--- config.mk ---
export PLATFORM = ihp-sg13g2
export DESIGN_NAME = plic_ctx0
export DESIGN_NICKNAME = d
export VERILOG_FILES = /design/src/rtl/plic_ctx0.sv
export SDC_FILE = /design/constraint.sdc
export NUM_CORES = 1
export LEC_CHECK = 0
export ABC_CLOCK_PERIOD_IN_PS = 2300
export BUFFER_PORTS_ARGS = -buffer_cell sg13g2_buf_4
export CAP_MARGIN = 30
export CORE_ASPECT_RATIO = 1.1
export CORE_MARGIN = 17
export CORE_UTILIZATION = 49
export DETAILED_ROUTE_END_ITERATION = 8
export PLACE_DENSITY = 0.9
export SETUP_SLACK_MARGIN = 0.3
export SYNTH_ARGS = -nofsm -noshare
export SYNTH_HDL_FRONTEND = slang
export SYNTH_SLANG_ARGS = --single-unit
--- constraint.sdc ---
create_clock -name CLK -period 2.3 [get_ports CLK]
set_input_delay 0.575 -clock CLK [delete_from_list [all_inputs] [get_ports CLK]]
set_output_delay 0.575 -clock CLK [all_outputs]
set_load 0.05 [all_outputs]
--- src/rtl/plic_ctx0.sv ---
// Machine-mode PLIC context 0: level gateways, priority arbiter,
// claim/complete register file and registered external-interrupt request.
//
// Ports:
//   CLK, RST           clock, synchronous active-high reset
//   IRQ[SRC_NUMS-1:0]  level interrupt lines, bit i = source ID i+1
//   RDEN/RIADDR        read request and address
//   RVALID/ROADDR/RDATA registered read response (region hits only)
//   WREN/WADDR/WDATA   single-cycle full-word write
//   INT_EN/INT_CODE    external interrupt pending, cause code 11
module plic_ctx0 #(
  parameter logic [31:0] BASE_ADDR = 32'h0C00_0000,
  parameter int          SRC_NUMS  = 8,
  parameter int          PRIO_BITS = 3
) (
  input  logic                CLK,
  input  logic                RST,
  input  logic [SRC_NUMS-1:0] IRQ,
  input  logic                RDEN,
  input  logic [31:0]         RIADDR,
  output logic [31:0]         ROADDR,
  output logic                RVALID,
  output logic [31:0]         RDATA,
  input  logic                WREN,
  input  logic [31:0]         WADDR,
  input  logic [31:0]         WDATA,
  output logic                INT_EN,
  output logic [3:0]          INT_CODE
);

  localparam logic [31:0] REGION_MASK = 32'hFC00_0000;
  localparam logic [25:0] OFF_PEND    = 26'h000_1000;
  localparam logic [25:0] OFF_EN      = 26'h000_2000;
  localparam logic [25:0] OFF_THR     = 26'h020_0000;
  localparam logic [25:0] OFF_CLAIM   = 26'h020_0004;

  logic [PRIO_BITS-1:0] r_prio [1:SRC_NUMS];
  logic [SRC_NUMS:1]    r_en;
  logic [SRC_NUMS:1]    r_pend;
  logic [SRC_NUMS:1]    r_insvc;
  logic [SRC_NUMS:1]    r_irq_q;
  logic [PRIO_BITS-1:0] r_thr;
  logic                 r_rvalid;
  logic [31:0]          r_roaddr;
  logic [31:0]          r_rdata;
  logic                 r_int_en;
  logic [3:0]           r_int_code;

  logic                 w_rhit;
  logic                 w_whit;
  logic [25:0]          w_roff;
  logic [25:0]          w_woff;
  logic                 w_claim;
  logic                 w_cmpl;
  logic [4:0]           w_cid;
  logic [4:0]           w_max_id;
  logic [PRIO_BITS-1:0] w_max_prio;
  logic                 w_req;
  logic [31:0]          w_rval;
  logic                 w_unused;

  assign w_roff  = RIADDR[25:0];
  assign w_woff  = WADDR[25:0];
  assign w_rhit  = RDEN && ((RIADDR & REGION_MASK) == BASE_ADDR);
  assign w_whit  = WREN && ((WADDR & REGION_MASK) == BASE_ADDR);
  assign w_claim = w_rhit && (w_roff == OFF_CLAIM);
  assign w_cmpl  = w_whit && (w_woff == OFF_CLAIM);
  assign w_cid   = WDATA[4:0];
  assign w_unused = ^WDATA;

  // Strict '>' against a zero seed: priority 0 never wins and
  // equal priorities keep the lowest ID found first.
  always_comb begin
    w_max_id   = '0;
    w_max_prio = '0;
    for (int n = 1; n <= SRC_NUMS; n++) begin
      if (r_pend[n] && r_en[n] && (r_prio[n] > w_max_prio)) begin
        w_max_id   = 5'(n);
        w_max_prio = r_prio[n];
      end
    end
  end

  assign w_req = (w_max_id != 5'd0) && (w_max_prio > r_thr);

  always_comb begin
    w_rval = '0;
    if (w_roff == OFF_PEND) begin
      w_rval = 32'({r_pend, 1'b0});
    end else if (w_roff == OFF_EN) begin
      w_rval = 32'({r_en, 1'b0});
    end else if (w_roff == OFF_THR) begin
      w_rval = 32'(r_thr);
    end else if (w_roff == OFF_CLAIM) begin
      w_rval = 32'(w_max_id);
    end else begin
      for (int n = 1; n <= SRC_NUMS; n++) begin
        if (w_roff == 26'(4 * n)) begin
          w_rval = 32'(r_prio[n]);
        end
      end
    end
  end

  always_ff @(posedge CLK) begin
    if (RST) begin
      for (int n = 1; n <= SRC_NUMS; n++) begin
        r_prio[n] <= '0;
      end
      r_en       <= '0;
      r_pend     <= '0;
      r_insvc    <= '0;
      r_irq_q    <= '0;
      r_thr      <= '0;
      r_rvalid   <= 1'b0;
      r_roaddr   <= '0;
      r_rdata    <= '0;
      r_int_en   <= 1'b0;
      r_int_code <= 4'd0;
    end else begin
      r_irq_q <= IRQ;
      if (w_whit && (w_woff == OFF_EN)) begin
        r_en <= WDATA[SRC_NUMS:1];
      end
      if (w_whit && (w_woff == OFF_THR)) begin
        r_thr <= WDATA[PRIO_BITS-1:0];
      end
      for (int n = 1; n <= SRC_NUMS; n++) begin
        if (w_whit && (w_woff == 26'(4 * n))) begin
          r_prio[n] <= WDATA[PRIO_BITS-1:0];
        end
        // A claim overrides both a fresh gateway request and a
        // same-cycle completion of the same source.
        if (w_claim && (w_max_id == 5'(n))) begin
          r_pend[n]  <= 1'b0;
          r_insvc[n] <= 1'b1;
        end else begin
          if (r_irq_q[n] && !r_insvc[n]) begin
            r_pend[n] <= 1'b1;
          end
          if (w_cmpl && (w_cid == 5'(n)) && r_en[n]) begin
            r_insvc[n] <= 1'b0;
          end
        end
      end
      r_int_en   <= w_req;
      r_int_code <= w_req ? 4'd11 : 4'd0;
      r_rvalid   <= w_rhit;
      if (w_rhit) begin
        r_roaddr <= RIADDR;
        r_rdata  <= w_rval;
      end
    end
  end

  assign RVALID   = r_rvalid;
  assign ROADDR   = r_roaddr;
  assign RDATA    = r_rdata;
  assign INT_EN   = r_int_en;
  assign INT_CODE = r_int_code;

endmodule
==> impl_metrics.toml, run 1 <==
[sta]
highest_clock_rate_mhz = 390
max_slew.worst_pin.slew_ns = 0.317
fanout_violations = 1
period_minus_slack_ns = 2.56
fin_ws_ns = -0.264
grt_setup_unrepaired = "true"
slew_headroom_pct = 87.4
hold_viol_final = 0
setup_violations = 21
fin_skew_ns = 0.00544
number_of_slew_limit_violations_in_the_final_report = 0
fin_crit_sh_pct = 111

[detailed_routing]
detailedRoute.firstPassIterationCount = 5
final_antenna_net_count = 0
avgRoutedWirePerCell_um = 27.2
detailedRoute.firstIterationViolations = 587
drcViolationCount = 0
post_drt_via_cell_ratio = 6.18
postRouteWirelength_mm = 30.6
route.vias.total = 6942

[clocking]
cts.root.buffer_cell = "sg13g2_buf_8"
clock_sink_count = 102
tritoncts = "done"
ctsHtreeMaxLevel = 4
clkLatencyLatePin_ns = 0.30
number_of_hold_buffers_added_after_cts = 0
numCtsBuffers = 17
clk_pin_slew_ns = 0.03
clk_path_buf_depth = 2

[yosys]
number_of_synthesized_register_bits = 102
mappedNetlistArea_mm2 = 0.0114
ys_top_cells_by_count = "sg13g2_dfrbpq_1, sg13g2_nand2_1, sg13g2_buf_1"
synth.lib_cells_used.distinct = 36
post-synth-top-area-fraction_pct = 44.0
synth.top_cells.by_area = "sg13g2_dfrbpq_1, sg13g2_nand2_1, sg13g2_o21ai_1"
ys.flop_type = "sg13g2_dfrbpq_1"
netlist.top_cell.by_area = "sg13g2_dfrbpq_1"
leading_cell_type_by_number_of_instances_after_synthesis = "sg13g2_dfrbpq_1"
yosys_warning_count = 3
post_synth_inst_count = 781
avgSynthCellArea_um2 = 14.5
ys_seq_area_share_pct = 44.0

[final_layout]
final_layout_size_suffix_gt1_share_pct = 19.4
final_net_count = 1223
finish.cell_count_without_fillers = 1123
area_growth_syn_to_layout_pct = 37.7
nFillCells = 1004
num_antenna_cells = 0

[power_and_ir_drop]
static-leakage-power_uw = 0.543
worst_vdd_drop_v = 0.00638
power.density_cell_area_mw_per_mm2 = 273

[run_status]
failed_checks = "max-fanout violations, negative setup slack"
outcome = "finished, violations left"

[floorplanning]
floorplan.io_pins = 178
starting_density_of_the_core_pct = 50.7
tap-cell-count = 0
die_x_um = 179
core_region_area_mm2 = 0.0224
die-area_mm2 = 0.0347
rows = 41
height_of_the_chip_um = 194

[placement]
dp_slack_ns = -0.122
place.detailed.instances = 1053
gp_congestion = 0.601
port_buffers = 130
detailed_place_hpwl_mm = 22.4

[hold_path]
hold_class = "reg -> reg"

[global_routing]
grt_first_pass_wirelength_mm = 43.0
grt_antenna_before_repair = 0
grt.total_usage_pct = 10.9
global_route.overflow_total = 0
first_global_vias = 6443
grt_start_max_net_pins = 17

[setup_path]
timing.critical_path.from_type = "flop"
critical_path_arrival_ns = 2.73
cp.required_ns = 2.47
critical_path.max_fanout = 5
crit_type = "reg -> reg"
critPathCaptureType = "flop"

[run]
cap_viol_max_count = 0
-- per-stage QoR --
| step | instance area, um2 | total power, uW | util [%] | TNS [ns] | hold slack [ns] |
|---|---|---|---|---|---|
| after floorplan | 12300 | 2560 | - | 0 | 0.267 |
| after global placement | 14300 | 2660 | 63.7 | -0.0768 | 0.266 |
| after detailed placement | 14300 | 2670 | 63.7 | -0.484 | 0.269 |
| after CTS | 15300 | 4250 | 68.2 | 0 | 0.278 |
| after global routing | 15600 | 4370 | 69.8 | -6.51 | 0.286 |
| final | 15600 | 4270 | 69.8 | -3.78 | 0.275 |
-- worst paths after layout --
check / startpoint / end / cells after the start / slack, ns
max: r_prio[0][8]$_SDFFCE_PN0P_ / r_insvc[4]$_SDFFE_PP0P_ / 17 / -0.26
min: ROADDR[31]$_SDFFE_PP0P_ / ROADDR[31]$_SDFFE_PP0P_ / 1 / 0.28
max reg2reg: r_prio[0][8]$_SDFFCE_PN0P_ / r_insvc[4]$_SDFFE_PP0P_ / 17 / -0.26
min reg2reg: ROADDR[31]$_SDFFE_PP0P_ / ROADDR[31]$_SDFFE_PP0P_ / 1 / 0.28
-- logic make-up after synthesis --
logic type / Yosys count / synth area share (%)
DFF: 102 / 44.0
and+or+nand+nor: 359 / 28.4
muxes: 27 / 4.33
other: 2 / 0.128
buffers and inverters: 117 / 7.65
AOI/OAI and AO/OA: 174 / 15.5
-- registers in the layout, summed over array words and instances, names as in the netlist --
signal / flops
ROADDR: 32
r_prio: 24
RDATA: 9
r_en: 8
r_insvc: 8
r_irq_q: 8
r_pend: 8
r_thr: 3
INT_CODE: 1
RVALID: 1
-- cell usage in the layout (no fill, tap or decap), types with 9 or more instances in the layout --
cell type,n
sg13g2_buf_4,130
sg13g2_buf_1,118
sg13g2_tiehi,102
sg13g2_dfrbpq_1,97
sg13g2_nand2_1,88
sg13g2_o21ai_1,64
sg13g2_a21oi_1,54
sg13g2_inv_1,44
sg13g2_nor2_1,43
sg13g2_and2_1,39
sg13g2_nand3_1,38
sg13g2_nor2b_1,36
sg13g2_mux2_1,26
sg13g2_tielo,24
sg13g2_a221oi_1,22
sg13g2_buf_2,19
sg13g2_buf_16,17
sg13g2_or2_1,16
sg13g2_a22oi_1,15
sg13g2_nand4_1,13
sg13g2_nand2b_1,13
sg13g2_nor3_1,13
sg13g2_a21oi_2,11
sg13g2_nor4_1,10
sg13g2_nor3_2,10
sg13g2_and3_1,9
-- where the power goes --
group	switching [uW]	internal [uW]	total, uW
Combinational	135	94.7	230
Sequential	11.2	2420	2430
Clock	550	1050	1610
Total	697	3570	4270
-- cell type report --
cell class | count | area, um2 | area share, %
inverters | 35 | 192 | 1.23
clock inverters | 10 | 54.4 | 0.348
multi-input cells | 560 | 5640 | 36.1
flip-flops and latches | 102 | 5010 | 32.0
clock buffers | 17 | 749 | 4.79
tie cells | 126 | 914 | 5.85
repair buffers | 273 | 3080 | 19.7
-- critical path: stages (launching register included) --
cell	delay [ns]
sg13g2_dfrbpq_2	0.21
sg13g2_nor2b_2	0.10
sg13g2_o21ai_1	0.15
sg13g2_buf_1	0.11
sg13g2_nand3b_1	0.17
sg13g2_buf_1	0.13
sg13g2_a21oi_2	0.08
sg13g2_a21oi_2	0.08
sg13g2_buf_1	0.08
sg13g2_mux2_2	0.17
sg13g2_o21ai_1	0.13
sg13g2_a221oi_1	0.26
sg13g2_nor4_2	0.12
sg13g2_buf_1	0.09
sg13g2_nor4_2	0.16
sg13g2_buf_8	0.13
sg13g2_nand4_1	0.16
sg13g2_a21oi_1	0.11
-- per-layer routing --
metal	global-route usage [%]	vias to the layer above	wire length (um)
Metal1	-	3309	-
Metal2	28.0	3090	14400
Metal3	16.0	526	12400
Metal4	0.789	17	3720
Metal5	0	-	72
-- repair_timing --
| item | in CTS | in global routing |
|---|---|---|
| gates resized for setup | 13 | 33 |
| setup endpoints to repair | 21 | 26 |
| setup buffers | 19 | 24 |
| pin swaps | 22 | 29 |
No activity file was read; power rests on OpenSTA's default activity.
==> run 2: changes to the inputs <==
- CORE_MARGIN: 17 -> default
==> impl_metrics.toml, run 2 (synthesis results as in run 1) <==
[run_status]
outcome = "finished, violations left"
failed_checks = "max-fanout violations, negative setup slack"

[floorplanning]
starting_density_of_the_core_pct = 50.7
tap-cell-count = 0
floorplan.io_pins = 178
height_of_the_chip_um = 195
rows = 41
core_region_area_mm2 = 0.0224
die-area_mm2 = 0.0351
die_x_um = 180

[sta]
setup_violations = 14
fin_ws_ns = -0.0408
timing.hold.ws_ns = 0.275
slew_headroom_pct = 85.7
fin_skew_ns = 0.00734
max_slew.worst_pin.slew_ns = 0.359
fanout_violations = 1
grt_setup_unrepaired = "true"
period_minus_slack_ns = 2.34
number_of_slew_limit_violations_in_the_final_report = 0
highest_clock_rate_mhz = 427
fin_crit_sh_pct = 102
hold_viol_final = 0

[detailed_routing]
detailedRoute.firstIterationViolations = 684
route.vias.total = 6994
avgRoutedWirePerCell_um = 27.1
postRouteWirelength_mm = 31.3
drcViolationCount = 0
post_drt_via_cell_ratio = 6.06
final_antenna_net_count = 0
detailedRoute.firstPassIterationCount = 5

[clocking]
number_of_hold_buffers_added_after_cts = 0
tritoncts = "done"
ctsHtreeMaxLevel = 4
clk_pin_slew_ns = 0.03
clkLatencyLatePin_ns = 0.30
numCtsBuffers = 17
clk_path_buf_depth = 2
cts.root.buffer_cell = "sg13g2_buf_8"
clock_sink_count = 102

[run]
cap_viol_max_count = 0

[setup_path]
cells_along_the_critical_path = "buf_8 > nand3_1 > buf_1 > nand3_1 > buf_1 > o21ai_1 > o21ai_1 > buf_2 > a21oi_1 > buf_2 > a221oi_1 > nor4_2 > nor4_2 > buf_2 > buf_1 > nand4_1 > nor2b_1"
critical_path.max_fanout = 6
crit_type = "reg -> reg"
timing.critical_path.from_type = "flop"
critical_path_arrival_ns = 2.53
critPathCaptureType = "flop"
slowest_stage = "sg13g2_a221oi_1"
cp.required_ns = 2.49
cp_delay_by_family_top = "buffers and inverters"
timing.critical_path.buf_inv = 7
slowest_delay_ns = 0.25

[placement]
gp_congestion = 0.595
detailed_place_hpwl_mm = 23.4
dp_slack_ns = -0.199
port_buffers = 130

[global_routing]
grt.total_usage_pct = 11.2
grt_first_pass_wirelength_mm = 45.4
global_route.overflow_total = 0
first_global_vias = 6641
grt_start_max_net_pins = 17
grt_antenna_before_repair = 0

[final_layout]
num_antenna_cells = 0
nFillCells = 989
final_net_count = 1255
multi_input_area_mm2 = 0.00560
mostFrequentLayoutCells = "sg13g2_buf_1, sg13g2_buf_4, sg13g2_tiehi, sg13g2_dfrbpq_1, sg13g2_nand2_1"
area_growth_syn_to_layout_pct = 39.7
seq_area_mm2 = 0.00501
final_layout_size_suffix_gt1_share_pct = 18.4
layout.cells.most_common = "sg13g2_buf_1"
largest_reg_flops = 32

[power_and_ir_drop]
static-leakage-power_uw = 0.531
worst_vdd_drop_v = 0.0137
power.density_cell_area_mw_per_mm2 = 270

[hold_path]
hold_class = "reg -> reg"
## run 2: final timing paths
| check | startpoint | endpoint | slack (ns) | cells after the start |
|---|---|---|---|---|
| worst max-delay path | r_prio[0][8]$_SDFFCE_PN0P_ | r_pend[2]$_SDFFE_PP0P_ | -0.04 | 17 |
| worst min-delay path | ROADDR[31]$_SDFFE_PP0P_ | ROADDR[31]$_SDFFE_PP0P_ | 0.27 | 1 |
| worst min register to register | ROADDR[31]$_SDFFE_PP0P_ | ROADDR[31]$_SDFFE_PP0P_ | 0.27 | 1 |
| worst max register to register | r_prio[0][8]$_SDFFCE_PN0P_ | r_pend[2]$_SDFFE_PP0P_ | -0.04 | 17 |
## run 2: area by class of cell
class                   instances  share of cell area [%]
tie cells                     126                    5.76
clock buffers                  17                    4.72
clock inverters                10                   0.343
inverters                      35                    1.21
repair buffers                305                    21.1
multi-input cells             560                    35.3
flip-flops and latches        102                    31.5
## run 2: what timing repair did
action                     4_1_cts  5_1_grt
gates cloned                     0        0
setup endpoints to repair       23       30
pin swaps                       28       22
resized for setup               23       16
setup buffers                   22        8
## run 2: per-layer routing
metal   vias to the layer above  global-route usage, %  wire [um]
Metal5                        -                      0        117
Metal4                       16                  0.759       3270
Metal3                      466                   15.7      12100
Metal2                     3140                   30.0      15800
Metal1                     3372                      -          -
## run 2: through the flow
step | util (%) | total power [uW] | instances | area, um2 | setup TNS [ns]
final | 70.9 | 4280 | 1155 | 15900 | -0.284
after CTS | 70.0 | 4270 | 1147 | 15700 | 0
after floorplan | - | 2560 | 905 | 12300 | 0
after global placement | 65.1 | 2660 | 1098 | 14600 | -0.00908
after global routing | 70.9 | 4380 | 1155 | 15900 | -3.41
after detailed placement | 65.1 | 2670 | 1098 | 14600 | -1.55
## run 2: power breakdown
group	total (uW)	internal, uW	switching (uW)
clock	1620	1050	561
combinational	233	95.9	137
sequential	2430	2420	9.74
total	4280	3570	707
## run 2: worst reg2reg max path, delay by kind of cell, from the launching register on
| kind | cells | stage delay, ns |
|---|---|---|
| and+or+nand+nor | 6 | 0.66 |
| buffers and inverters | 7 | 0.79 |
| DFF | 1 | 0.22 |
| AOI/OAI and AO/OA | 4 | 0.54 |
==> run 3: changes to the inputs <==
--- a/config.mk
+++ b/config.mk
@@ -11,5 +11,6 @@
 export CORE_ASPECT_RATIO = 1.1
-export CORE_UTILIZATION = 49
+export CORE_UTILIZATION = 50
+export CTS_BUF_LIST = sg13g2_buf_4
 export DETAILED_ROUTE_END_ITERATION = 8
-export PLACE_DENSITY = 0.9
+export PLACE_DENSITY = 0.91
 export SETUP_SLACK_MARGIN = 0.3
--- a/constraint.sdc
+++ b/constraint.sdc
@@ -3,2 +3,2 @@
 set_output_delay 0.575 -clock CLK [all_outputs]
-set_load 0.05 [all_outputs]
+set_load 0.02 [all_outputs]
==> impl_metrics.toml, run 3 (synthesis results as in run 1) <==
[detailed_routing]
drcViolationCount = 0
metal2_length_mm = 14.4
route.metal4.wl_mm = 2.32
detailedRoute.firstPassIterationCount = 5
detailedRoute.firstIterationViolations = 579
final_antenna_net_count = 0
postRouteWirelength_mm = 28.4
metal3_length_mm = 11.7
route.vias.total = 6576
avgRoutedWirePerCell_um = 25.5
post_drt_via_cell_ratio = 5.91

[sta]
fin_crit_sh_pct = 99.3
fin_skew_ns = 0.0170
hold_viol_final = 0
grt_setup_unrepaired = "true"
number_of_slew_limit_violations_in_the_final_report = 0
period_minus_slack_ns = 2.28
fin_ws_ns = 0.0156
max_slew.worst_pin.slew_ns = 0.362
fanout_violations = 1
setup_violations = 0
highest_clock_rate_mhz = 438
timing.hold.ws_ns = 0.281
slew_headroom_pct = 85.6

[power_and_ir_drop]
power.internal_uw = 2780
combPwrFrac_pct = 6.0
switching_pwr_uw = 520
clock_power_share_pct = 20.8
power.density_cell_area_mw_per_mm2 = 220
power.sequential.fraction_pct = 73.2
static-leakage-power_uw = 0.540
worst_vdd_drop_v = 0.00441
switching_share_pct = 15.7

[global_routing]
grt_antenna_before_repair = 0
grt_first_pass_wirelength_mm = 43.3
grt_start_max_net_pins = 17
first_global_vias = 6396
grt.total_usage_pct = 11.0
global_route.overflow_total = 0

[setup_path]
cp_delay_by_family_top = "simple AND/OR/NAND/NOR gates"
critical_path_arrival_ns = 2.46
cp.required_ns = 2.48
slowest_delay_ns = 0.22
critical-path-top-cell-by-count = "sg13g2_o21ai_1"
critPathLaunch = "r_prio[0][8]$_SDFFCE_PN0P_"
critical_path.max_fanout = 6
cells_along_the_critical_path = "nand3_1 > buf_1 > nand3_1 > a21oi_1 > buf_1 > o21ai_1 > o21ai_1 > and2_1 > o21ai_1 > a22oi_1 > buf_2 > nor3_2 > nor3_2 > buf_2 > and3_2 > a21oi_1"
critPathCaptureType = "flop"
crit_type = "reg -> reg"
timing.critical_path.buf_inv = 4
r2r-start = "r_prio[0][8]$_SDFFCE_PN0P_"
timing.critical_path.from_type = "flop"
slowest_stage = "sg13g2_dfrbpq_2"

[clocking]
tritoncts = "done"
ctsHtreeMaxLevel = 4
clock_sink_count = 102
number_of_hold_buffers_added_after_cts = 0
clk_pin_slew_ns = 0.05
numCtsBuffers = 17
clk_path_buf_depth = 2
cts.root.buffer_cell = "sg13g2_buf_4"
clkLatencyLatePin_ns = 0.31

[floorplanning]
die_x_um = 179
core_region_area_mm2 = 0.0222
rows = 41
height_of_the_chip_um = 193
floorplan.io_pins = 178
starting_density_of_the_core_pct = 51.2
tap-cell-count = 0
die-area_mm2 = 0.0345

[placement]
detailed_place_hpwl_mm = 23.1
dp_slack_ns = -0.0692
port_buffers = 130
gp_congestion = 0.599

[final_layout]
final_net_count = 1212
final_layout_size_suffix_gt1_share_pct = 19.5
layout.cells.most_common = "sg13g2_buf_4"
area_growth_syn_to_layout_pct = 32.3
largest_reg_flops = 32
num_antenna_cells = 0
mostFrequentLayoutCells = "sg13g2_buf_4, sg13g2_buf_1, sg13g2_tiehi, sg13g2_dfrbpq_1, sg13g2_nand2_1"

[hold_path]
hold_class = "reg -> reg"
worstHoldStart = "ROADDR[29]$_SDFFE_PP0P_"

[run_status]
failed_checks = "max-fanout violations"
outcome = "finished, violations left"

[run]
cap_viol_max_count = 0
==> run 3: cell types whose count changed in the layout (fill, tap and decap cells not counted), sizes merged <==
cell / delta
buf: -43
==> run 3: power groups by stage <==
stage,combinational (uW),sequential (uW),clock [uW]
floorplan,84.6,2450,0
global placement,184,2450,0
detailed placement,189,2450,0
CTS,190,2420,701
global route,217,2410,770
finish,200,2420,686
==> run 3: timing repair <==
action | CTS | global route
setup endpoints to repair | 23 | 29
setup buffers | 21 | 12
pin swaps | 28 | 27
cloned | 0 | 0
resized for setup | 25 | 18
==> run 3: layout make-up <==
cell class / instances / area [um2]
clock buffer: 17 / 247
tie: 126 / 914
clock inverter: 10 / 54.4
inverter: 35 / 192
fill: 1072 / 7140
multi-input combinational: 560 / 5640
timing repair buffer: 262 / 2970
sequential: 102 / 5010
==> run 3: stage by stage <==
| stage | setup TNS [ns] | cell area (um2) | util [%] | instances | total power (uW) |
|---|---|---|---|---|---|
| CTS | 0 | 14800 | 66.9 | 1100 | 3310 |
| global placement | 0 | 14300 | 64.3 | 1052 | 2640 |
| detailed placement | -0.378 | 14300 | 64.3 | 1052 | 2640 |
| floorplan | 0 | 12300 | - | 905 | 2540 |
| global route | -1.43 | 15000 | 67.8 | 1112 | 3400 |
| finish | 0 | 15000 | 67.8 | 1112 | 3300 |
==> run 3: worst paths after layout <==
path	slack, ns	depth (start not counted)	to
hold / removal	0.28	1	ROADDR[29]$_SDFFE_PP0P_
hold reg to reg	0.28	1	ROADDR[29]$_SDFFE_PP0P_
setup / recovery	0.02	16	r_pend[5]$_SDFFE_PP0P_
setup reg to reg	0.02	16	r_pend[5]$_SDFFE_PP0P_
==> run 3: per-layer routing <==
layer / part of all wire, % / GRT usage (%)
Metal5: 0.035 / 0
Metal3: 41 / 16.2
Metal4: 8.2 / 0.626
Metal2: 51 / 28.4
